Note: the PDK is modified. The flow below ran on ASAP7 with modified .lib files, in which the cells' delays, pin capacitances and power were randomly rescaled. The results are therefore not those of the original ASAP7. The other PDK files (.lef, .gds, wire RC) are unchanged.

--- config.mk ---
export PLATFORM = asap7
export DESIGN_NAME = gru_seq_ctrl
export DESIGN_NICKNAME = d
export VERILOG_FILES = /design/src/rtl/gru_seq_ctrl.sv
export SDC_FILE = /design/constraint.sdc
export NUM_CORES = 1
export LEC_CHECK = 0
export BC_NLDM_LIB_FILES = /design/modified/asap7sc7p5t_AO_RVT_FF_nldm_211120.lib /design/modified/asap7sc7p5t_INVBUF_RVT_FF_nldm_220122.lib /design/modified/asap7sc7p5t_OA_RVT_FF_nldm_211120.lib /design/modified/asap7sc7p5t_SIMPLE_RVT_FF_nldm_211120.lib /design/modified/asap7sc7p5t_SEQ_RVT_FF_nldm_220123.lib
export BUFFER_PORTS_ARGS = -buffer_cell BUFx2_ASAP7_75t_R
export CORE_ASPECT_RATIO = 2
export CORE_MARGIN = 1
export CORE_UTILIZATION = 35
export CORNER = BC
export DETAILED_ROUTE_END_ITERATION = 8
export PLACE_DENSITY = 0.67
export SETUP_SLACK_MARGIN = 40.0
export SLEW_MARGIN = 20
export SYNTH_ARGS = -nofsm -noshare
export SYNTH_HDL_FRONTEND = slang
export SYNTH_SLANG_ARGS = --single-unit
--- constraint.sdc ---
# times in ps, capacitances in fF
create_clock -name i_clk -period 280 [get_ports i_clk]
set_clock_uncertainty 10 [all_clocks]
set_input_delay 14 -clock i_clk [delete_from_list [all_inputs] [get_ports i_clk]]
set_output_delay 14 -clock i_clk [all_outputs]
set_load 2 [all_outputs]
--- src/rtl/gru_seq_ctrl.sv ---
// Sequencer for a fixed-latency GRU cell: feeds x_t and the recurrent h register, waits out the cell, presents h.
// Optional GRU_SEQ_EMIT_ALL_EN: present h_out after every step instead of only after the final one.
module gru_seq_ctrl #(
    parameter int WIDTH        = 16,
    parameter int x_SIZE       = 8,
    parameter int h_SIZE       = 8,
    parameter int CELL_LATENCY = 6,
    parameter int CNT_W        = 7
) (
    input  logic             i_clk,
    input  logic             i_reset,
    input  logic             i_start,
    input  logic [CNT_W-1:0] i_seq_len,
    input  logic             i_x_valid,
    output logic             o_x_ready,
    input  logic [WIDTH-1:0] i_x_in        [x_SIZE],
    output logic             o_cell_start,
    output logic [WIDTH-1:0] o_cell_x_t    [x_SIZE],
    output logic [WIDTH-1:0] o_cell_h_prev [h_SIZE],
    input  logic [WIDTH-1:0] i_cell_h_t    [h_SIZE],
    output logic [WIDTH-1:0] o_h_out       [h_SIZE],
    output logic             o_h_out_valid,
    input  logic             i_h_out_ready,
    output logic             o_busy,
    output logic             o_done
);

    localparam int WAIT_W = (CELL_LATENCY > 1) ? $clog2(CELL_LATENCY) : 1;

    typedef enum logic [2:0] {
        S_IDLE,
        S_LOAD,
        S_RUN,
        S_CAPT,
        S_OUT
    } state_t;

    state_t             r_state;
    state_t             w_next_state;
    logic [CNT_W-1:0]   r_seq_len;
    logic [CNT_W-1:0]   r_step_cnt;
    logic [CNT_W-1:0]   w_step_inc;
    logic               w_last_step;
    logic [WAIT_W-1:0]  r_wait_cnt;
    logic               r_cell_start;
    logic [WIDTH-1:0]   r_x [x_SIZE];
    logic [WIDTH-1:0]   r_h [h_SIZE];

    assign w_step_inc  = r_step_cnt + 1'b1;
    assign w_last_step = (r_step_cnt == r_seq_len);

    assign o_cell_start  = r_cell_start;
    assign o_cell_x_t    = r_x;
    assign o_cell_h_prev = r_h;
    assign o_h_out       = r_h;

    // The wait counter is loaded as x is accepted, so RUN lasts exactly CELL_LATENCY cycles.
    always_ff @(posedge i_clk) begin
        if (i_reset) begin
            r_state      <= S_IDLE;
            r_seq_len    <= '0;
            r_step_cnt   <= '0;
            r_wait_cnt   <= '0;
            r_cell_start <= 1'b0;
            for (int i = 0; i < x_SIZE; i++) r_x[i] <= '0;
            for (int i = 0; i < h_SIZE; i++) r_h[i] <= '0;
        end else begin
            r_state      <= w_next_state;
            r_cell_start <= 1'b0;
            case (r_state)
                S_IDLE: begin
                    if (i_start) begin
                        r_seq_len  <= i_seq_len;
                        r_step_cnt <= '0;
                        for (int i = 0; i < h_SIZE; i++) r_h[i] <= '0;
                    end
                end
                S_LOAD: begin
                    if (i_x_valid) begin
                        r_x          <= i_x_in;
                        r_wait_cnt   <= WAIT_W'(CELL_LATENCY - 1);
                        r_cell_start <= 1'b1;
                    end
                end
                S_RUN: begin
                    if (r_wait_cnt != '0) r_wait_cnt <= r_wait_cnt - 1'b1;
                end
                S_CAPT: begin
                    r_h        <= i_cell_h_t;
                    r_step_cnt <= w_step_inc;
                end
                default: ;
            endcase
        end
    end

    always_comb begin
        w_next_state  = r_state;
        o_x_ready     = 1'b0;
        o_h_out_valid = 1'b0;
        o_busy        = 1'b1;
        o_done        = 1'b0;
        case (r_state)
            S_IDLE: begin
                o_busy = 1'b0;
                if (i_start) w_next_state = (i_seq_len == '0) ? S_OUT : S_LOAD;
            end
            S_LOAD: begin
                o_x_ready = 1'b1;
                if (i_x_valid) w_next_state = S_RUN;
            end
            S_RUN: begin
                if (r_wait_cnt == '0) w_next_state = S_CAPT;
            end
            S_CAPT: begin
`ifdef GRU_SEQ_EMIT_ALL_EN
                w_next_state = S_OUT;
`else
                w_next_state = (w_step_inc == r_seq_len) ? S_OUT : S_LOAD;
`endif
            end
            S_OUT: begin
                o_h_out_valid = 1'b1;
                // Outside emit-all mode OUT is only reached on the final step, so this always ends the sequence.
                if (i_h_out_ready) begin
                    o_done       = w_last_step;
                    w_next_state = w_last_step ? S_IDLE : S_LOAD;
                end
            end
            default: w_next_state = S_IDLE;
        endcase
    end

endmodule
--- asap7_excerpts/config.mk ---
# Some lines of asap7/config.mk
# The design's config.mk overrides what is set with ?=.
export DONT_USE_CELLS          = *x1p*_ASAP7* *xp*_ASAP7*
export DONT_USE_CELLS          += SDF* ICG*
export MIN_ROUTING_LAYER       ?= M2
export MIN_CLK_ROUTING_LAYER   ?= M4
export MAX_ROUTING_LAYER       ?= M7
--- asap7_excerpts/tech.lef ---
# Some lines of asap7/lef/asap7_tech_1x_201209.lef
LAYER M1
  TYPE ROUTING ;
  DIRECTION VERTICAL ;
  PITCH 0.036 ;
  WIDTH 0.018 ;
END M1
LAYER M2
  TYPE ROUTING ;
  DIRECTION HORIZONTAL ;
  WIDTH 0.018 ;
  PITCH 0.045 0.036 ;
END M2
LAYER M3
  TYPE ROUTING ;
  DIRECTION VERTICAL ;
  PITCH 0.036 ;
  WIDTH 0.018 ;
END M3
LAYER M4
  TYPE ROUTING ;
  DIRECTION HORIZONTAL ;
  PITCH 0.048 ;
  WIDTH 0.024 ;
END M4
LAYER M5
  TYPE ROUTING ;
  DIRECTION VERTICAL ;
  PITCH 0.048 ;
  WIDTH 0.024 ;
END M5
LAYER M6
  TYPE ROUTING ;
  DIRECTION HORIZONTAL ;
  PITCH 0.064 ;
  WIDTH 0.032 ;
END M6
LAYER M7
  TYPE ROUTING ;
  DIRECTION VERTICAL ;
  PITCH 0.064 ;
  WIDTH 0.032 ;
  TYPE ROUTING ;
  DIRECTION VERTICAL ;
END M7
# Some lines of asap7/lef/asap7sc7p5t_28_R_1x_220121a.lef
SITE asap7sc7p5t
  CLASS CORE ;
  SIZE 0.054 BY 0.270 ;
END asap7sc7p5t
--- asap7_excerpts/setRC.tcl ---
# Some lines of asap7/setRC.tcl
# Resistance in kohm and capacitance in fF, per um of wire. Final timing uses extracted values instead.
set_layer_rc -layer M2 -resistance 4.62311E-02 -capacitance 1.84542E-01
set_layer_rc -layer M3 -resistance 3.63251E-02 -capacitance 1.53955E-01
set_layer_rc -layer M4 -resistance 2.03083E-02 -capacitance 1.89434E-01
set_layer_rc -layer M5 -resistance 1.93005E-02 -capacitance 1.71593E-01
set_layer_rc -layer M6 -resistance 1.18619E-02 -capacitance 1.76146E-01
set_layer_rc -layer M7 -resistance 1.25311E-02 -capacitance 1.47030E-01
set_wire_rc -signal -resistance 3.23151E-02 -capacitance 1.73323E-01
set_wire_rc -clock -resistance 5.13971E-02 -capacitance 1.44549E-01
--- asap7_excerpts/modified/cells.lib ---
/* modified .lib (not the original values) */
/* An excerpt, not the whole library; the values are the modified ones that the flow read. It holds,
   for a selection of cell families, the type with the most instances after synthesis of the first
   run. It also covers part of the worst setup path after layout of the first run. Some of that
   path's arcs have their delay table, with only the index points near the path's slews and loads.
   Of an arc's conditions, only those that set its delay on the path are kept. The other tables are
   samples, cut to their first index points. Units and nominal conditions, the same in each file,
   are given once. Other cells, attributes and tables are omitted. */
/* /design/modified/asap7sc7p5t_AO_RVT_FF_nldm_211120.lib (modified) */
library (asap7sc7p5t_AO_RVT_FF_nldm_211120) {
  delay_model : table_lookup;
  capacitive_load_unit (1,ff);
  leakage_power_unit : "1pW";
  time_unit : "1ps";
  voltage_unit : "1V";
  input_threshold_pct_fall : 50;
  input_threshold_pct_rise : 50;
  nom_voltage : 0.77;
  output_threshold_pct_fall : 50;
  output_threshold_pct_rise : 50;
  slew_lower_threshold_pct_fall : 10;
  slew_lower_threshold_pct_rise : 10;
  slew_upper_threshold_pct_fall : 90;
  slew_upper_threshold_pct_rise : 90;
  lu_table_template (delay_template_7x7_x1) {
    variable_1 : input_net_transition;
    variable_2 : total_output_net_capacitance;
  }
  cell (AOI21x1_ASAP7_75t_R) {
    area : 0.11664;
    leakage_power () {
      value : 37.1646;
    }
    pin (Y) {
      direction : output;
      function : "(!A1 * !B) + (!A2 * !B)";
      timing () {
        related_pin : "A1";
        timing_sense : negative_unate;
        timing_type : combinational;
        cell_rise (delay_template_7x7_x1) {
          index_1 ("5, 10");
          index_2 ("0.36, 0.72");
          values ( \
            "10.2055, 11.9775", \
            "11.8133, 13.7831" \
          );
        }
      }
    }
    pin (A1) {
      direction : input;
      capacitance : 1.62412;
    }
    pin (A2) {
      direction : input;
      capacitance : 1.4276;
    }
    pin (B) {
      direction : input;
      capacitance : 1.62652;
    }
  }
}
/* /design/modified/asap7sc7p5t_INVBUF_RVT_FF_nldm_220122.lib (modified) */
library (asap7sc7p5t_INVBUF_RVT_FF_nldm_211120) {
  lu_table_template (delay_template_7x7_x1) {
    variable_1 : input_net_transition;
    variable_2 : total_output_net_capacitance;
  }
  power_lut_template (power_template_7x7_x1) {
    variable_1 : input_transition_time;
    variable_2 : total_output_net_capacitance;
  }
  cell (BUFx2_ASAP7_75t_R) {
    area : 0.0729;
    leakage_power () {
      value : 74.8016;
    }
    pin (Y) {
      direction : output;
      function : "A";
      internal_power () {
        related_pin : "A";
        rise_power (power_template_7x7_x1) {
          index_1 ("5, 10");
          index_2 ("1.44, 2.88, 5.76");
          values ( \
            "0.214042, 0.22381, 0.234177", \
            "0.207635, 0.21614, 0.22601" \
          );
        }
      }
    }
    pin (A) {
      direction : input;
      capacitance : 0.663598;
    }
  }
  cell (BUFx3_ASAP7_75t_R) {
    area : 0.08748;
    pin (Y) {
      direction : output;
      function : "A";
      timing () {
        related_pin : "A";
        timing_sense : positive_unate;
        timing_type : combinational;
        cell_rise (delay_template_7x7_x1) {
          index_1 ("20, 40");
          index_2 ("2.88, 5.76");
          values ( \
            "16.6202, 19.3747", \
            "20.0721, 22.8575" \
          );
        }
      }
    }
    pin (A) {
      direction : input;
      capacitance : 0.79754;
    }
  }
  cell (INVx1_ASAP7_75t_R) {
    area : 0.04374;
    leakage_power () {
      value : 14.3511;
    }
    pin (Y) {
      direction : output;
      function : "!A";
      timing () {
        related_pin : "A";
        timing_sense : negative_unate;
        timing_type : combinational;
        cell_rise (delay_template_7x7_x1) {
          index_1 ("5, 10, 20, 40");
          index_2 ("0.72, 1.44");
          values ( \
            "5.66287, 7.81609", \
            "7.27438, 9.64965", \
            "9.55497, 12.7101", \
            "12.7409, 16.9248" \
          );
        }
      }
    }
    pin (A) {
      direction : input;
      capacitance : 0.820459;
    }
  }
}
/* /design/modified/asap7sc7p5t_OA_RVT_FF_nldm_211120.lib (modified) */
library (asap7sc7p5t_OA_RVT_FF_nldm_211120) {
  lu_table_template (delay_template_7x7_x1) {
    variable_1 : input_net_transition;
    variable_2 : total_output_net_capacitance;
  }
  power_lut_template (power_template_7x7_x1) {
    variable_1 : input_transition_time;
    variable_2 : total_output_net_capacitance;
  }
  cell (OA211x2_ASAP7_75t_R) {
    area : 0.11664;
    leakage_power () {
      value : 52.7376;
    }
    pin (Y) {
      direction : output;
      function : "(A1 * B * C) + (A2 * B * C)";
      timing () {
        related_pin : "A1";
        timing_sense : positive_unate;
        timing_type : combinational;
        cell_rise (delay_template_7x7_x1) {
          index_1 ("5, 10");
          index_2 ("1.44, 2.88");
          values ( \
            "26.3282, 30.2512", \
            "28.259, 32.0518" \
          );
        }
      }
      internal_power () {
        related_pin : "C";
        when : "(!A1 * A2 * B)";
        rise_power (power_template_7x7_x1) {
          index_1 ("5, 10, 20");
          index_2 ("1.44, 2.88");
          values ( \
            "0.399087, 0.40952", \
            "0.395386, 0.405466", \
            "0.390793, 0.399308" \
          );
        }
      }
    }
    pin (A1) {
      direction : input;
      capacitance : 0.579048;
    }
    pin (A2) {
      direction : input;
      capacitance : 0.610348;
    }
    pin (B) {
      direction : input;
      capacitance : 0.467608;
    }
    pin (C) {
      direction : input;
      capacitance : 0.478569;
    }
  }
}
/* /design/modified/asap7sc7p5t_SIMPLE_RVT_FF_nldm_211120.lib (modified) */
library (asap7sc7p5t_SIMPLE_RVT_FF_nldm_250407) {
  lu_table_template (delay_template_7x7) {
    variable_1 : input_net_transition;
    variable_2 : total_output_net_capacitance;
  }
  cell (AND3x1_ASAP7_75t_R) {
    area : 0.08748;
    cell_leakage_power : 27.0826;
    leakage_power () {
      value : 27.0826;
    }
    pin (Y) {
      direction : output;
      function : "(A * B * C)";
    }
    pin (A) {
      direction : input;
      capacitance : 0.908118;
    }
    pin (B) {
      direction : input;
      capacitance : 0.851301;
    }
    pin (C) {
      direction : input;
      capacitance : 0.89713;
    }
  }
  cell (AND5x1_ASAP7_75t_R) {
    area : 0.11664;
    pin (Y) {
      direction : output;
      function : "(A * B * C * D * E)";
      timing () {
        related_pin : "A";
        timing_sense : positive_unate;
        timing_type : combinational;
        cell_rise (delay_template_7x7) {
          index_1 ("10, 20");
          index_2 ("5.76, 11.52");
          values ( \
            "64.5423, 90.3354", \
            "68.6256, 94.4439" \
          );
        }
      }
    }
    pin (A) {
      direction : input;
      capacitance : 0.786436;
    }
    pin (B) {
      direction : input;
      capacitance : 0.724244;
    }
    pin (C) {
      direction : input;
      capacitance : 0.72228;
    }
    pin (D) {
      direction : input;
      capacitance : 0.721833;
    }
    pin (E) {
      direction : input;
      capacitance : 0.778963;
    }
  }
  cell (NAND2x1_ASAP7_75t_R) {
    area : 0.08748;
    cell_leakage_power : 47.4648;
    leakage_power () {
      value : 47.4648;
    }
    pin (Y) {
      direction : output;
      function : "(!A) + (!B)";
      timing () {
        related_pin : "A";
        timing_sense : negative_unate;
        timing_type : combinational;
        cell_rise (delay_template_7x7) {
          index_1 ("5, 10, 20");
          index_2 ("0.72, 1.44, 2.88");
          values ( \
            "7.36719, 9.26934, 12.9668", \
            "8.92428, 10.8378, 14.5605", \
            "11.6796, 13.9564, 17.8258" \
          );
        }
      }
    }
    pin (A) {
      direction : input;
      capacitance : 1.17609;
    }
    pin (B) {
      direction : input;
      capacitance : 1.1778;
    }
  }
  cell (NOR2x1_ASAP7_75t_R) {
    area : 0.08748;
    cell_leakage_power : 27.9825;
    leakage_power () {
      value : 27.9825;
    }
    pin (Y) {
      direction : output;
      function : "(!A * !B)";
      timing () {
        related_pin : "A";
        timing_sense : negative_unate;
        timing_type : combinational;
        cell_rise (delay_template_7x7) {
          index_1 ("5, 10");
          index_2 ("0.72, 1.44, 2.88");
          values ( \
            "8.3746, 10.7062, 15.2666", \
            "9.87886, 12.2849, 16.8681" \
          );
        }
      }
    }
    pin (A) {
      direction : input;
      capacitance : 1.08944;
    }
    pin (B) {
      direction : input;
      capacitance : 1.10419;
    }
  }
  cell (OR3x1_ASAP7_75t_R) {
    area : 0.08748;
    cell_leakage_power : 37.1314;
    leakage_power () {
      value : 37.1314;
    }
    pin (Y) {
      direction : output;
      function : "(A) + (B) + (C)";
    }
    pin (A) {
      direction : input;
      capacitance : 0.699454;
    }
    pin (B) {
      direction : input;
      capacitance : 0.65611;
    }
    pin (C) {
      direction : input;
      capacitance : 0.691507;
    }
  }
  cell (OR5x1_ASAP7_75t_R) {
    area : 0.11664;
    pin (Y) {
      direction : output;
      function : "(A) + (B) + (C) + (D) + (E)";
      timing () {
        related_pin : "E";
        timing_sense : positive_unate;
        timing_type : combinational;
        cell_fall (delay_template_7x7) {
          index_1 ("10, 20");
          index_2 ("0.72, 1.44, 2.88");
          values ( \
            "34.608, 37.9969, 43.5208", \
            "36.1642, 39.5558, 45.0719" \
          );
        }
      }
    }
    pin (A) {
      direction : input;
      capacitance : 0.607054;
    }
    pin (B) {
      direction : input;
      capacitance : 0.559051;
    }
    pin (C) {
      direction : input;
      capacitance : 0.556907;
    }
    pin (D) {
      direction : input;
      capacitance : 0.557342;
    }
    pin (E) {
      direction : input;
      capacitance : 0.600964;
    }
  }
  cell (XNOR2x2_ASAP7_75t_R) {
    area : 0.16038;
    cell_leakage_power : 66.377;
    leakage_power () {
      value : 66.377;
    }
    pin (Y) {
      direction : output;
      function : "(A * B) + (!A * !B)";
    }
    pin (A) {
      direction : input;
      capacitance : 1.32033;
    }
    pin (B) {
      direction : input;
      capacitance : 1.23749;
    }
  }
  cell (XOR2x2_ASAP7_75t_R) {
    area : 0.16038;
    pin (Y) {
      direction : output;
      function : "(A * !B) + (!A * B)";
      timing () {
        related_pin : "B";
        timing_sense : positive_unate;
        timing_type : combinational;
        when : "!A";
        cell_fall (delay_template_7x7) {
          index_1 ("20, 40");
          index_2 ("1.44, 2.88, 5.76");
          values ( \
            "25.414, 28.3478, 33.1786", \
            "29.8851, 32.8852, 37.7948" \
          );
        }
      }
    }
    pin (A) {
      direction : input;
      capacitance : 1.21491;
    }
    pin (B) {
      direction : input;
      capacitance : 1.31972;
    }
  }
}
/* /design/modified/asap7sc7p5t_SEQ_RVT_FF_nldm_220123.lib (modified) */
library (asap7sc7p5t_SEQ_RVT_FF_nldm_220123) {
  lu_table_template (delay_template_7x7) {
    variable_1 : input_net_transition;
    variable_2 : total_output_net_capacitance;
  }
  power_lut_template (passive_power_template_7x1) {
    variable_1 : input_transition_time;
  }
  cell (DFFHQNx1_ASAP7_75t_R) {
    area : 0.2916;
    leakage_power () {
      value : 99.4607;
    }
    pin (QN) {
      direction : output;
      function : "IQN";
    }
    pin (CLK) {
      direction : input;
      capacitance : 0.53245;
      internal_power () {
        when : "(!D * !QN)";
        fall_power (passive_power_template_7x1) {
          index_1 ("5, 10, 20");
          values ( \
            "1.27009, 1.25984, 1.25072" \
          );
        }
      }
    }
    pin (D) {
      direction : input;
      capacitance : 0.633777;
    }
    ff (IQN,IQNN) {
      clocked_on : "CLK";
      next_state : "!D";
    }
  }
  cell (DFFHQNx2_ASAP7_75t_R) {
    area : 0.30618;
    pin (QN) {
      direction : output;
      function : "IQN";
      timing () {
        related_pin : "CLK";
        timing_sense : non_unate;
        timing_type : rising_edge;
        cell_fall (delay_template_7x7) {
          index_1 ("10, 20");
          index_2 ("1.44, 2.88, 5.76");
          values ( \
            "51.8173, 56.9216, 65.0765", \
            "55.235, 60.3385, 68.4925" \
          );
        }
      }
    }
    pin (CLK) {
      direction : input;
      capacitance : 0.532398;
    }
    pin (D) {
      direction : input;
      capacitance : 0.633984;
    }
    ff (IQN,IQNN) {
      clocked_on : "CLK";
      next_state : "!D";
    }
  }
}
The following results are with the modified .lib, not the original.
# Word level (Yosys, flattened, before mapping)

Index checks and enable logic that the tools add are counted.

Mux-type cells: 21
Reduce and logical (&&, ||, !) cells: 12
Add/subtract/negate cells: 2
Bitwise logic cells: 1
Eq/ne operators: 11

Operators with widths:

| operator                                            | number |
|---|---|
| one-hot mux 128 bit (2 select lines)                | 1 |
| 2-to-1 mux 128 bit                                  | 1 |
| 2-to-1 mux 3 bit                                    | 8 |
| one-hot mux 3 bit (5 select lines)                  | 1 |
| equality test 7 bit                                 | 2 |
| one-hot mux 7 bit (2 select lines)                  | 1 |
| != test 2 bit, second input constant                | 5 |
| adder 7 x 1 -> 7 bit, second input constant         | 1 |
| logical NOT 7 bit                                   | 1 |
| 2-to-1 mux 1 bit                                    | 7 |
| 2-to-1 mux 7 bit                                    | 1 |
| equality test 3 x 2 -> 1 bit, second input constant | 2 |
| logical NOT 3 bit                                   | 2 |
| one-hot mux 3 bit (2 select lines)                  | 1 |
| AND reduction 2 bit                                 | 3 |
| AND reduction 4 bit                                 | 1 |
| nonzero test 2 bit                                  | 2 |
| equality test 3 x 1 -> 1 bit, second input constant | 1 |
| equality test 3 bit, second input constant          | 1 |
| AND reduction 3 bit                                 | 1 |
| nonzero test 3 bit                                  | 1 |
| subtractor 3 x 1 -> 3 bit, second input constant    | 1 |
| OR reduction 2 bit                                  | 1 |
| inverter 1 bit                                      | 1 |

Logic and storage cells: 68
Bits in registers: 277
Input bits: 268

# Logic depth before layout (Yosys ltp)

Gate-level depths: netlist of the first run.

Word-level depth: 4
Depth in mapped cells: 8
Depth with buffers taken out: 6

# Least setup slack after synthesis of the first run

OpenSTA, ideal clock, no wires.

Path kind: flip-flop to flip-flop
Start point: reg r_step_cnt[4]
End point: reg r_state[0]
Buffers on the path: 0
Cell stages (with the launch flop): 6
Setup slack: 23.8 ps
Arrival time: 227.1 ps
Cell sequence: DFFHQNx1 > OR5x1 > XNOR2x2 > OA33x2 > AO211x2 > OA211x2

Longest elaborated chain between the ends: 4
Elaborated cells between the ends (all ways): 7

Ends and longest elaborated chain:

| what                                                        | RTL line | RTL |
|---|---|---|
| start, declared                                             | 41       | `logic [CNT_W-1:0] r_step_cnt;` |
| start signal, assigned                                      | 90       | `r_step_cnt <= w_step_inc;` |
| adder 7 x 1 -> 7 bit or equality test 7 bit (tied branches) | 49, 50   |  |
| equality test 7 bit or 2-to-1 mux 1 bit (tied branches)     | 119, 127 |  |
| 2-to-1 mux 3 bit, on equally long branches                  | 119, 125 |  |
| one-hot mux 3 bit (5 select lines) *                        | 103      | `case (r_state)` |
| end signal, assigned                                        | 68       | `r_state <= w_next_state;` |
| end, declared                                               | 38       | `state_t r_state;` |

Mark *: on every way between the ends. The rest lies on a longest branch, timed or not. The select of a mux whose other input is x is not followed.
A chain may end at the register's enable or synchronous reset.

# Final worst setup path of the first run

Start point: reg r_step_cnt[0]
End point: out o_done

Longest elaborated chain between the ends: 3

Ends and longest elaborated chain:

| what                | RTL line | RTL |
|---|---|---|
| equality test 7 bit | 50       | `assign w_last_step = (r_step_cnt == r_seq_len);` |
| 2-to-1 mux 1 bit    | 125      | `if (i_h_out_ready) begin` |
| 2-to-1 mux 1 bit    | 103      |  |
| end, declared       | 25       | `output logic o_done` |

No other way between the ends.

# The excerpt's cells in the synthesized netlist of the first run

Cells by type:

| cell type                     | number | total area (µm²) |
|---|---|---|
| DFFHQNx1                      | 277    | 80.773 |
| INVx1                         | 269    | 11.766 |
| BUFx2                         | 217    | 15.819 |
| NAND2x1                       | 145    | 12.685 |
| OR3x1                         | 141    | 12.335 |
| OA211x2                       | 137    | 15.980 |
| AOI21x1                       | 135    | 15.746 |
| BUFx3                         | 16     | 1.400 |
| AND3x1                        | 8      | 0.700 |
| XNOR2x2                       | 6      | 0.962 |
| XOR2x2                        | 6      | 0.962 |
| NOR2x1                        | 6      | 0.525 |
| OR5x1                         | 2      | 0.233 |
| AND5x1                        | 1      | 0.117 |
| types not in the excerpt (15) | 168    | 15.834 |
| all cells                     | 1534   | 185.837 |

# Cell delays on the worst setup path of the routed design of the first run

Loads are pin plus wire capacitance. Wire resistance can move a delay away from a plain table lookup.

Path kind: flip-flop to output port
Clock arrival at the launching flip-flop: 62.1 ps

Arc by arc:

| cell type | pins      | edge in and out | input wire delay (ps) | input transition (ps) | load capacitance (fF) | arc delay (ps) | output arrival (ps) |
|---|---|---|---|---|---|---|---|
| DFFHQNx2  | CLK to QN | rise to fall    | 0.0                   | 18.8                  | 2.75                  | 59.4           | 121.5 |
| XOR2x2    | B to Y    | fall to fall    | 0.3                   | 25.6                  | 1.95                  | 27.7           | 149.5 |
| OR5x1     | E to Y    | fall to fall    | 0.1                   | 11.6                  | 1.86                  | 39.8           | 189.3 |
| INVx1     | A to Y    | fall to rise    | 0.2                   | 19.2                  | 0.93                  | 10.3           | 199.8 |
| AND5x1    | A to Y    | rise to rise    | 0.1                   | 12.0                  | 0.94                  | 43.8           | 243.6 |
| BUFx3     | A to Y    | rise to rise    | 0.1                   | 21.8                  | 3.05                  | 16.8           | 260.5 |

Arrival time: 261.4 ps
Required time: 256.0 ps
Setup slack: -5.4 ps

The following results are with the modified .lib, not the original.
==> results of run 1 <==
==> flip-flops by register name, indices dropped and copies added, names as in the netlist <==
| signal | cells |
|---|---|
| r_state | 3 |
| r_wait_cnt | 3 |
| o_cell_x_t | 128 |
| r_step_cnt | 7 |
| r_seq_len | 7 |
| o_cell_start | 1 |
| o_cell_h_prev | 128 |
==> kinds of logic after synthesis <==
group | Yosys count | share of synthesized area (%)
DFF | 277 | 43.5
AOI/OAI and AO/OA | 287 | 18.0
buffers and inverters | 507 | 15.9
and+or+nand+nor | 451 | 21.6
xor gates and xnor gates | 12 | 1.04
==> metrics by stage <==
stage                     std cells  util (%)  TNS (ps)
after global routing           3237      61.2     -12.3
after CTS                      2825      54.1     -6.22
after global placement         2246      43.7         0
after floorplan                1534         -         0
final                          3237      61.2     -5.41
after detailed placement       2246      43.7         0
==> worst max path at each step <==
| stage | from | endpoint | slack, ps |
|---|---|---|---|
| after floorplan | r_step_cnt[1] | r_state[0] | 28 |
| after global placement | r_state[2] | r_state[2] | 14 |
| after detailed placement | r_state[2] | r_state[2] | 14 |
| after CTS | r_seq_len[4] | o_done | -6 |
| after global routing | r_step_cnt[0] | o_done | -12 |
| final | r_step_cnt[0] | o_done | -5 |
==> cell usage in the layout (no fill, tap or decap), types with 4 or more instances in the layout <==
cell type,count
NAND2x2,9
AOI21x1,135
OR2x2,131
NAND2x1,136
BUFx16f,16
XNOR2x2,6
AO21x1,7
DFFHQNx1,273
OA211x2,137
BUFx2,1450
INVx2,4
OA21x2,4
INVx1,266
BUFx3,82
NOR2x1,6
XOR2x2,6
DFFHQNx2,4
BUFx6f,80
BUFx12f,51
OR4x1,6
BUFx4f,5
AND3x1,5
OR3x1,141
BUFx8,4
==> area by class of cell <==
cell class / count / area, sq um / area share (%)
Multi-Input combinational cell: 752 / 76.8 / 23.8
Sequential cell: 277 / 80.8 / 25.1
Inverter: 271 / 12.0 / 3.72
Timing Repair Buffer: 1676 / 141 / 43.8
Tap cell: 240 / 7.00 / 2.17
Clock inverter: 5 / 0.394 / 0.122
Clock buffer: 16 / 4.05 / 1.26
==> critical path: cells and delay by family, from the launching register on <==
family	cells	cell delay, ps
XOR/XNOR	1	28
buffers and inverters	2	27
flip-flops	1	59
AND/OR/NAND/NOR	2	84
==> power breakdown <==
part           total, mW  internal [mW]  switching [mW]  leakage, nW
Sequential          3.20           3.12          0.0778         30.1
Combinational       2.36           1.38           0.978          134
Clock              0.937          0.399           0.539         3.53
==> repair_timing <==
item                                    4_1_cts  5_1_grt
setup buffers                                51       70
gates cloned                                 35       19
hold buffers                                472      323
resized for setup                           132      105
pin swaps                                   273      124
hold endpoints to repair                    264      163
endpoints found under the setup margin      266      262
==> per-layer routing <==
metal,GRT usage (%),wire (um),share of wire (%),vias to the layer above
M4,5.97,1110,15,244
M3,22.9,3660,50,1921
M2,23.2,2330,32,10552
M7,0,0,0,-
M5,2.38,227,3.1,0
M1,-,-,-,7626
M6,0,0,0,0
==> out/qor.yml, run 1 <==
setup_path:
  end_kind: "output pin"
  critPathLaunchType: "flip-flop"
  cpPeakStageDelay_ps: 59
  critPathKind: "flip-flop to output pin"
  path_cells: "XOR2x2, OR5x1, INVx1, AND5x1, BUFx3"
  r2r-start: "r_state[1]"
  crit_fanout: 2
  rr_worst_depth: 10
  crit_arrival_ps: 261
  cp.required_ps: 256
  timing.rr.end: "o_cell_h_prev[118]"
  r2r_slack_ps: 3
  cp_slowest_cell: "DFFHQNx2"
global_route:
  grt_pass1_vias: 17091
  grt_max_degree: 64
  track_usage_pct: 11.1
  grt_pass1_wl_um: 9210
  overflow: 0
synth:
  ys_top_cells_by_count: "277 x DFFHQNx1, 269 x INVx1, 217 x BUFx2, 145 x NAND2x1, 141 x OR3x1"
  netlist_area_sq_um: 186
  postSynthAreaPerCell_sq_um: 0.121
  synth_cells: 1534
  synth-seq-cells: 277
  synthesis.nets: 1802
  synth_ff_type: "DFFHQNx1"
  yosys.area.top_type_share_pct: 43.5
  ys_async_sr_fraction_pct: 0
  ys_seq_area_share_pct: 43.5
  ys_warn_count: 1
  yosys-top-cells-area: "DFFHQNx1 43%, OA211x2 8.6%, BUFx2 8.5%"
  yosysMostFrequentCell: "DFFHQNx1"
  synthDistinctLibCells: 29
  synth_top_area_cell: "DFFHQNx1"
final_layout:
  drive_gt1_share_pct: 67.2
  fin_nets: 3259
  antenna_cells: 0
  syn_to_final_growth_pct: 73.5
  stdcell_area_sq_um: 322
  fillers: 1899
status:
  failed_checks: "negative setup slack"
  status: "complete, but fails checks"
job:
  maxCapViolCount: 0
placement:
  place_hpwl_um: 4030
  gp_congestion: 0.591
  place_area_sq_um: 230
  portBuffers: 656
  place_ws_ps: 14.3
pwr:
  vdd_ir_drop_max_mv: 11.2
  power.total_mw: 6.50
  leakage_nw: 168
  p_per_area_mw_per_mm2: 20200
die:
  initial_core_util_pct: 35.3
  die_h_um: 34.6
  die_width_um: 18.3
  io_pins: 657
  fp.dieArea_sq_um: 633
  row_count: 120
  fp.coreArea_sq_um: 527
route:
  ant_nets: 0
  drcViolationCount: 0
  wire_per_inst_um: 2.27
  drtIter0Drc: 293
  via_per_inst: 6.28
  dr.pass1.iters: 4
  wl_um: 7340
  via_count: 20343
sta:
  worst_pin_slew_ps: 184
  setup_ws_ps: -5.41
  rsz0062_at_grt: "true"
  min_period_ps: 285
  setup-violations-final: 1
  slew_headroom_pct: 42.4
  drv_slew: 0
  hold_slack_ps: 2.58
  fmax_mhz: 3500
  fin_crit_sh_pct: 102
  hold_violations: 0
cts:
  h-tree-depth: 1
  clkSlewWorstSetupHoldPaths_ps: 19
  root_buffer: "BUFx8"
  cts_buffer_depth: 3
  clk_latency_ps: 62
  cts_tree: "done"
  clock_sinks: 277
  cts_buffers: 13
worst_hold_path:
  hold_class: "input pin to flip-flop"
  holdCritStartpoint: "i_seq_len[1]"
  min_path_cells: 5
  hold_end: "r_seq_len[1]"
(Power assumes the default switching activity.)
==> inputs of run 2 (changes only) <==
--- a/config.mk
+++ b/config.mk
@@ -8,10 +8,13 @@
 export BC_NLDM_LIB_FILES = /design/modified/asap7sc7p5t_AO_RVT_FF_nldm_211120.lib /design/modified/asap7sc7p5t_INVBUF_RVT_FF_nldm_220122.lib /design/modified/asap7sc7p5t_OA_RVT_FF_nldm_211120.lib /design/modified/asap7sc7p5t_SIMPLE_RVT_FF_nldm_211120.lib /design/modified/asap7sc7p5t_SEQ_RVT_FF_nldm_220123.lib
 export BUFFER_PORTS_ARGS = -buffer_cell BUFx2_ASAP7_75t_R
+export CELL_PAD_IN_SITES_DETAIL_PLACEMENT = 2
+export CELL_PAD_IN_SITES_GLOBAL_PLACEMENT = 2
 export CORE_ASPECT_RATIO = 2
 export CORE_MARGIN = 1
-export CORE_UTILIZATION = 35
+export CORE_UTILIZATION = 29
 export CORNER = BC
 export DETAILED_ROUTE_END_ITERATION = 8
-export PLACE_DENSITY = 0.67
+export HOLD_SLACK_MARGIN = 3.0
+export PLACE_DENSITY = 0.87
 export SETUP_SLACK_MARGIN = 40.0
 export SLEW_MARGIN = 20
==> constraint.sdc (replaced) <==
# times in ps, capacitances in fF
create_clock -name i_clk -period 280 [get_ports i_clk]
set_clock_uncertainty 10 [all_clocks]
set_input_delay 28 -clock i_clk [delete_from_list [all_inputs] [get_ports i_clk]]
set_output_delay 28 -clock i_clk [all_outputs]
set_load 2 [all_outputs]
The following results are with the modified .lib, not the original.
==> out/qor.yml, run 2 (same netlist as run 1, synthesis figures left out) <==
status:
  status: "complete, but fails checks"
  failed_checks: "negative setup slack"
final_layout:
  drive_gt1_share_pct: 65.1  # -2.2 points
  antenna_cells: 0  # unchanged
  mostFrequentLayoutCells: "1,242 x BUFx2, 271 x DFFHQNx1, 266 x INVx1, 141 x OR3x1, 137 x OA211x2"
  layout_commonest_cell: "BUFx2"
  syn_to_final_growth_pct: 65.6
  utilization_pct: 48.5  # -13 points
  fin_nets: 3058  # -6.2%
  fillers: 4379  # +130%
sta:
  fmax_mhz: 3220  # -8.2%
  min_period_ps: 311  # +25.6 ps
  slew_headroom_pct: 24.8  # -18 points
  setup-violations-final: 1  # unchanged
  worst_pin_slew_ps: 241  # +56.4 ps
  fin_crit_sh_pct: 111  # +9.1 points
  rsz0062_at_grt: "true"
  setup_ws_ps: -31.0  # -25.6 ps
  setup-tns-final_ps: -31.0  # -25.6 ps
  hold_violations: 0  # unchanged
  drv_slew: 0  # unchanged
die:
  fp.dieArea_sq_um: 752  # +19%
  initial_core_util_pct: 29.3  # -6.0 points
  fp.coreArea_sq_um: 635  # +21%
  io_pins: 657  # unchanged
  row_count: 132  # +10%
  die_h_um: 37.8  # +9.3%
  die_width_um: 19.9  # +8.8%
cts:
  clkSlewWorstSetupHoldPaths_ps: 20  # about the same
  root_buffer: "BUFx8"
  h-tree-depth: 1  # unchanged
  clock_sinks: 277  # unchanged
  clk_latency_ps: 65  # +3 ps
  cts_buffer_depth: 3  # unchanged
  cts_tree: "done"
  cts_buffers: 14  # +1
placement:
  place_hpwl_um: 4900  # +22%
  gp_congestion: 0.574  # -2.9%
  portBuffers: 656  # unchanged
setup_path:
  cpPeakStageDelay_ps: 65  # +6 ps
  rr_worst_depth: 9  # -1
  path_cells: "XOR2x2, OR5x1, INVx1, AND5x1, BUFx3"
  end_kind: "output pin"
  critPathKind: "flip-flop to output pin"
  critPathLaunchType: "flip-flop"
  crit_fanout: 4  # +2
  cp_slowest_cell: "DFFHQNx2"
  crit_arrival_ps: 273  # +12 ps
  cp.required_ps: 242  # -14 ps
route:
  via_per_inst: 6.92  # +10%
  ant_nets: 0  # unchanged
  drtIter0Drc: 321  # +9.6%
  dr.pass1.iters: 4  # unchanged
  wl_um: 11600  # +58%
  wl_m2_um: 3810  # +63%
  dr_wl_m3_um: 5850  # +60%
  m4_wirelength_um: 1510  # +37%
  via_count: 21194  # +4.2%
  drcViolationCount: 0  # unchanged
  wire_per_inst_um: 3.79  # +67%
worst_hold_path:
  min_path_cells: 6  # +1
  hold_class: "input pin to flip-flop"
global_route:
  grt_max_degree: 105  # +64%
  grt_pass1_vias: 18830  # +10%
  grt_pass1_wl_um: 13600  # +48%
  track_usage_pct: 15.0  # +3.9 points
  overflow: 0  # unchanged
job:
  maxCapViolCount: 0  # unchanged
pwr:
  p_per_area_mw_per_mm2: 21500  # +6.8%
  leakage_nw: 160  # -4.6%
  vdd_ir_drop_max_mv: 6.25  # -44%
## run 2: what timing repair did
| item | 4_1_cts | 5_1_grt |
|---|---|---|
| setup endpoints to repair | 264 | 276 |
| gates resized for setup | 203 | 57 |
| endpoints found under the hold margin | 263 | 102 |
| pin swaps | 219 | 147 |
| setup buffers | 75 | 60 |
| gates cloned | 43 | 12 |
| hold buffers | 483 | 103 |
## run 2: power by group
part	total [mW]	switching, mW	internal, mW
registers	3.22	0.101	3.12
clock network	1.06	0.572	0.486
logic	2.35	1.05	1.30
total	6.63	1.72	4.90
## run 2: metal layers
| metal | track usage [%] | vias up | part of all wire [%] |
|---|---|---|---|
| M1 | - | 7227 | - |
| M2 | 31.7 | 11780 | 33 |
| M3 | 31.7 | 1876 | 50 |
| M4 | 7.20 | 291 | 13 |
| M5 | 2.47 | 10 | 3.4 |
| M6 | 0 | 10 | 0.017 |
| M7 | 0 | - | 0.19 |
## run 2: worst paths after layout
kind | from | endpoint | slack (ps)
min reg2reg | o_cell_h_prev[111] | o_cell_h_prev[111] | 53
max reg2reg | r_state[2] | o_cell_h_prev[107] | 2
min | i_cell_h_t[126] | o_cell_h_prev[126] | 5
max | r_step_cnt[3] | o_done | -31
## run 2: per-stage QoR
stage	hold WS [ps]	power, mW	cell area, sq um	instances	setup WS [ps]
after floorplan	27.6	4.42	186	1534	28.0
after global placement	40.0	4.77	229	2262	10.1
after detailed placement	40.5	4.79	229	2262	10.2
after CTS	-9.27	6.34	291	2887	-30.5
after global routing	1.62	6.71	308	3062	-37.8
final	5.41	6.63	308	3062	-31.0
## run 2: cell type report
type / instances / area (sq um) / area share (%)
timing repair buffer: 1473 / 125 / 40.6
sequential: 277 / 80.9 / 26.3
multi-input combinational: 753 / 77.0 / 25.0
inverter: 271 / 12.0 / 3.90
tap: 264 / 7.70 / 2.50
clock buffer: 20 / 5.04 / 1.64
clock inverter: 4 / 0.292 / 0.0948
## run 2: critical path: cells and delay by family (launching register included)
family | cells | cell delay (ps)
buffers and inverters | 2 | 28
AND/OR/NAND/NOR | 2 | 84
flip-flops | 1 | 65
XOR/XNOR | 1 | 29
==> inputs of run 3 (changes only) <==
clock period = 307 ps   (was 280 ps; I/O delays follow)
The following results are with the modified .lib, not the original.
==> out/qor.yml, run 3 (same netlist as run 1, synthesis figures left out) <==
global_route:
  grt_pass1_vias: 17889  # -5.0%
  overflow: 0  # unchanged
  grt_busiest_layer: "M2"
  grt_pass1_wl_um: 12200  # -11%
  grt_max_degree: 101  # -3.8%
  grtUsagem4_pct: 6.69  # -0.52 points
  gr-usage-m3_pct: 26.6  # -5.0 points
  track_usage_pct: 13.2  # -1.9 points
  use_m2_pct: 29.3  # -2.5 points
cts:
  root_buffer: "BUFx8"
  cts_buffer_depth: 3  # unchanged
  clock_sinks: 277  # unchanged
  clk_latency_ps: 65  # about the same
  cts_tree: "done"
  clkSlewWorstSetupHoldPaths_ps: 21  # about the same
  h-tree-depth: 1  # unchanged
  cts_buffers: 14  # unchanged
sta:
  slew_headroom_pct: 21.2  # -3.6 points
  hold_slack_ps: 1.16  # -4.26 ps
  min_period_ps: 309
  hold_violations: 0  # unchanged
  drv_slew: 0  # unchanged
  setup-violations-final: 1  # unchanged
  setup_ws_ps: -2.06  # +29.0 ps
  fmax_mhz: 3240
  fin_crit_sh_pct: 101
  worst_pin_slew_ps: 252  # +11.6 ps
  rsz0062_at_grt: "true"
setup_path:
  critPathKind: "flip-flop to output pin"
  crit_family: "simple AND/OR/NAND/NOR gates"
  crit_fanout: 2  # -2
  cpPeakStageDelay_ps: 57  # -8 ps
  cp_slowest_cell: "DFFHQNx1"
  path_cells: "XOR2x2, OR5x1, INVx1, AND5x1, BUFx3"
  critPathLaunchType: "flip-flop"
  cp_num_buf_inv: 2  # unchanged
  crit_arrival_ps: 268  # -5 ps
  cp.required_ps: 266  # +24 ps
  r2r-start: "r_state[1]"
  worstSetupStartpoint: "r_seq_len[6]"
  end_kind: "output pin"
route:
  drtIter0Drc: 399  # +24%
  wl_m2_um: 3430  # -10%
  via_count: 19280  # -9.0%
  m4_wirelength_um: 1380  # -9.0%
  dr_wl_m3_um: 4800  # -18%
  dr.pass1.iters: 4  # unchanged
  wire_per_inst_um: 3.45  # -8.9%
  ant_nets: 0  # unchanged
  wl_um: 9810  # -15%
  drcViolationCount: 0  # unchanged
  via_per_inst: 6.78  # -2.0%
final_layout:
  fin_nets: 2840  # -7.1%
  antenna_cells: 0  # unchanged
  seq_area_sq_um: 80.8  # about the same
  syn_to_final_growth_pct: 51.5
  mostFrequentLayoutCells: "1,159 x BUFx2, 272 x DFFHQNx1, 266 x INVx1, 143 x NAND2x1, 141 x OR3x1"
  fillers: 4300  # -1.8%
  layout_commonest_cell: "BUFx2"
  multi_input_area_sq_um: 76.1  # -1.2%
  utilization_pct: 44.3  # -4.1 points
  drive_gt1_share_pct: 61.6  # -3.5 points
status:
  failed_checks: "negative setup slack"
  status: "complete, but fails checks"
worst_hold_path:
  holdCritStartpoint: "i_cell_h_t[78]"
  hold_class: "input pin to flip-flop"
placement:
  gp_congestion: 0.605  # +5.4%
  portBuffers: 656  # unchanged
  place_ws_ps: 23.8  # +13.6 ps
  place_hpwl_um: 4870  # -0.56%
die:
  fp.dieArea_sq_um: 752  # unchanged
  fp.coreArea_sq_um: 635  # unchanged
  die_width_um: 19.9  # unchanged
  io_pins: 657  # unchanged
  row_count: 132  # unchanged
  initial_core_util_pct: 29.3  # unchanged
  die_h_um: 37.8  # unchanged
job:
  maxCapViolCount: 0  # unchanged
pwr:
  p_per_area_mw_per_mm2: 20400  # -5.2%
  vdd_ir_drop_max_mv: 5.91  # -5.5%
  leakage_nw: 136  # -15%
-- run 3: cell count changes in the layout (fill, tap and decap cells not counted), sizes merged --
cell | before | now
AND2 | 7 | 5
BUF | 1493 | 1274
CKINVDC | 0 | 1
INV | 275 | 276
-- run 3: tightest hold or removal path, cell delays in order --
cell and delay, ps:
BUFx2 11, BUFx2 13, BUFx2 13, NAND2x1 10
AOI21x1 14
-- run 3: final cells by class --
type	instances	area share, %
Timing Repair Buffer	1257	35.4
Sequential cell	277	28.7
Multi-Input combinational cell	751	27.0
Inverter	271	4.25
Tap cell	264	2.73
Clock buffer	17	1.64
Clock inverter	6	0.259
-- run 3: path summary, 6_finish.rpt --
path | cells past startpoint | slack, ps | to
worst max-delay path | 5 | -2 | o_done
worst max register to register | 8 | 19 | o_cell_h_prev[1]
worst min-delay path | 5 | 1 | o_cell_h_prev[78]
worst min register to register | 2 | 52 | o_cell_h_prev[27]
-- run 3: timing repair --
item                                   in CTS  in global routing
endpoints found under the hold margin     261                 46
hold buffers                              459                 46
cloned                                      0                 16
pin swaps                                   7                210
gates resized for setup                    10                103
setup endpoints to repair                 144                208
setup buffers                              11                 33
-- run 3: metrics by stage --
step / setup TNS (ps) / cell area (sq um) / cells / power, mW
after floorplan: 0 / 186 / 1534 / 4.02
after global placement: 0 / 228 / 2255 / 4.36
after detailed placement: 0 / 228 / 2255 / 4.37
after CTS: -1.49 / 268 / 2748 / 5.40
after global routing: -5.00 / 281 / 2843 / 5.83
final: -2.06 / 281 / 2843 / 5.75
-- run 3: report_power, final --
part           leakage, nW  internal, mW  total (mW)  switching, mW
sequential            30.1          2.85        2.94         0.0865
combinational          101          1.01        1.86          0.857
clock                 4.10         0.422       0.947          0.525
total                  136          4.28        5.75           1.47
-- run 3: layer usage --
metal / vias up / part of all wire [%]
M6: 0 / 0
M1: 6788 / -
M7: - / 0
M4: 177 / 14
M2: 10690 / 35
M5: 0 / 2.2
M3: 1625 / 49
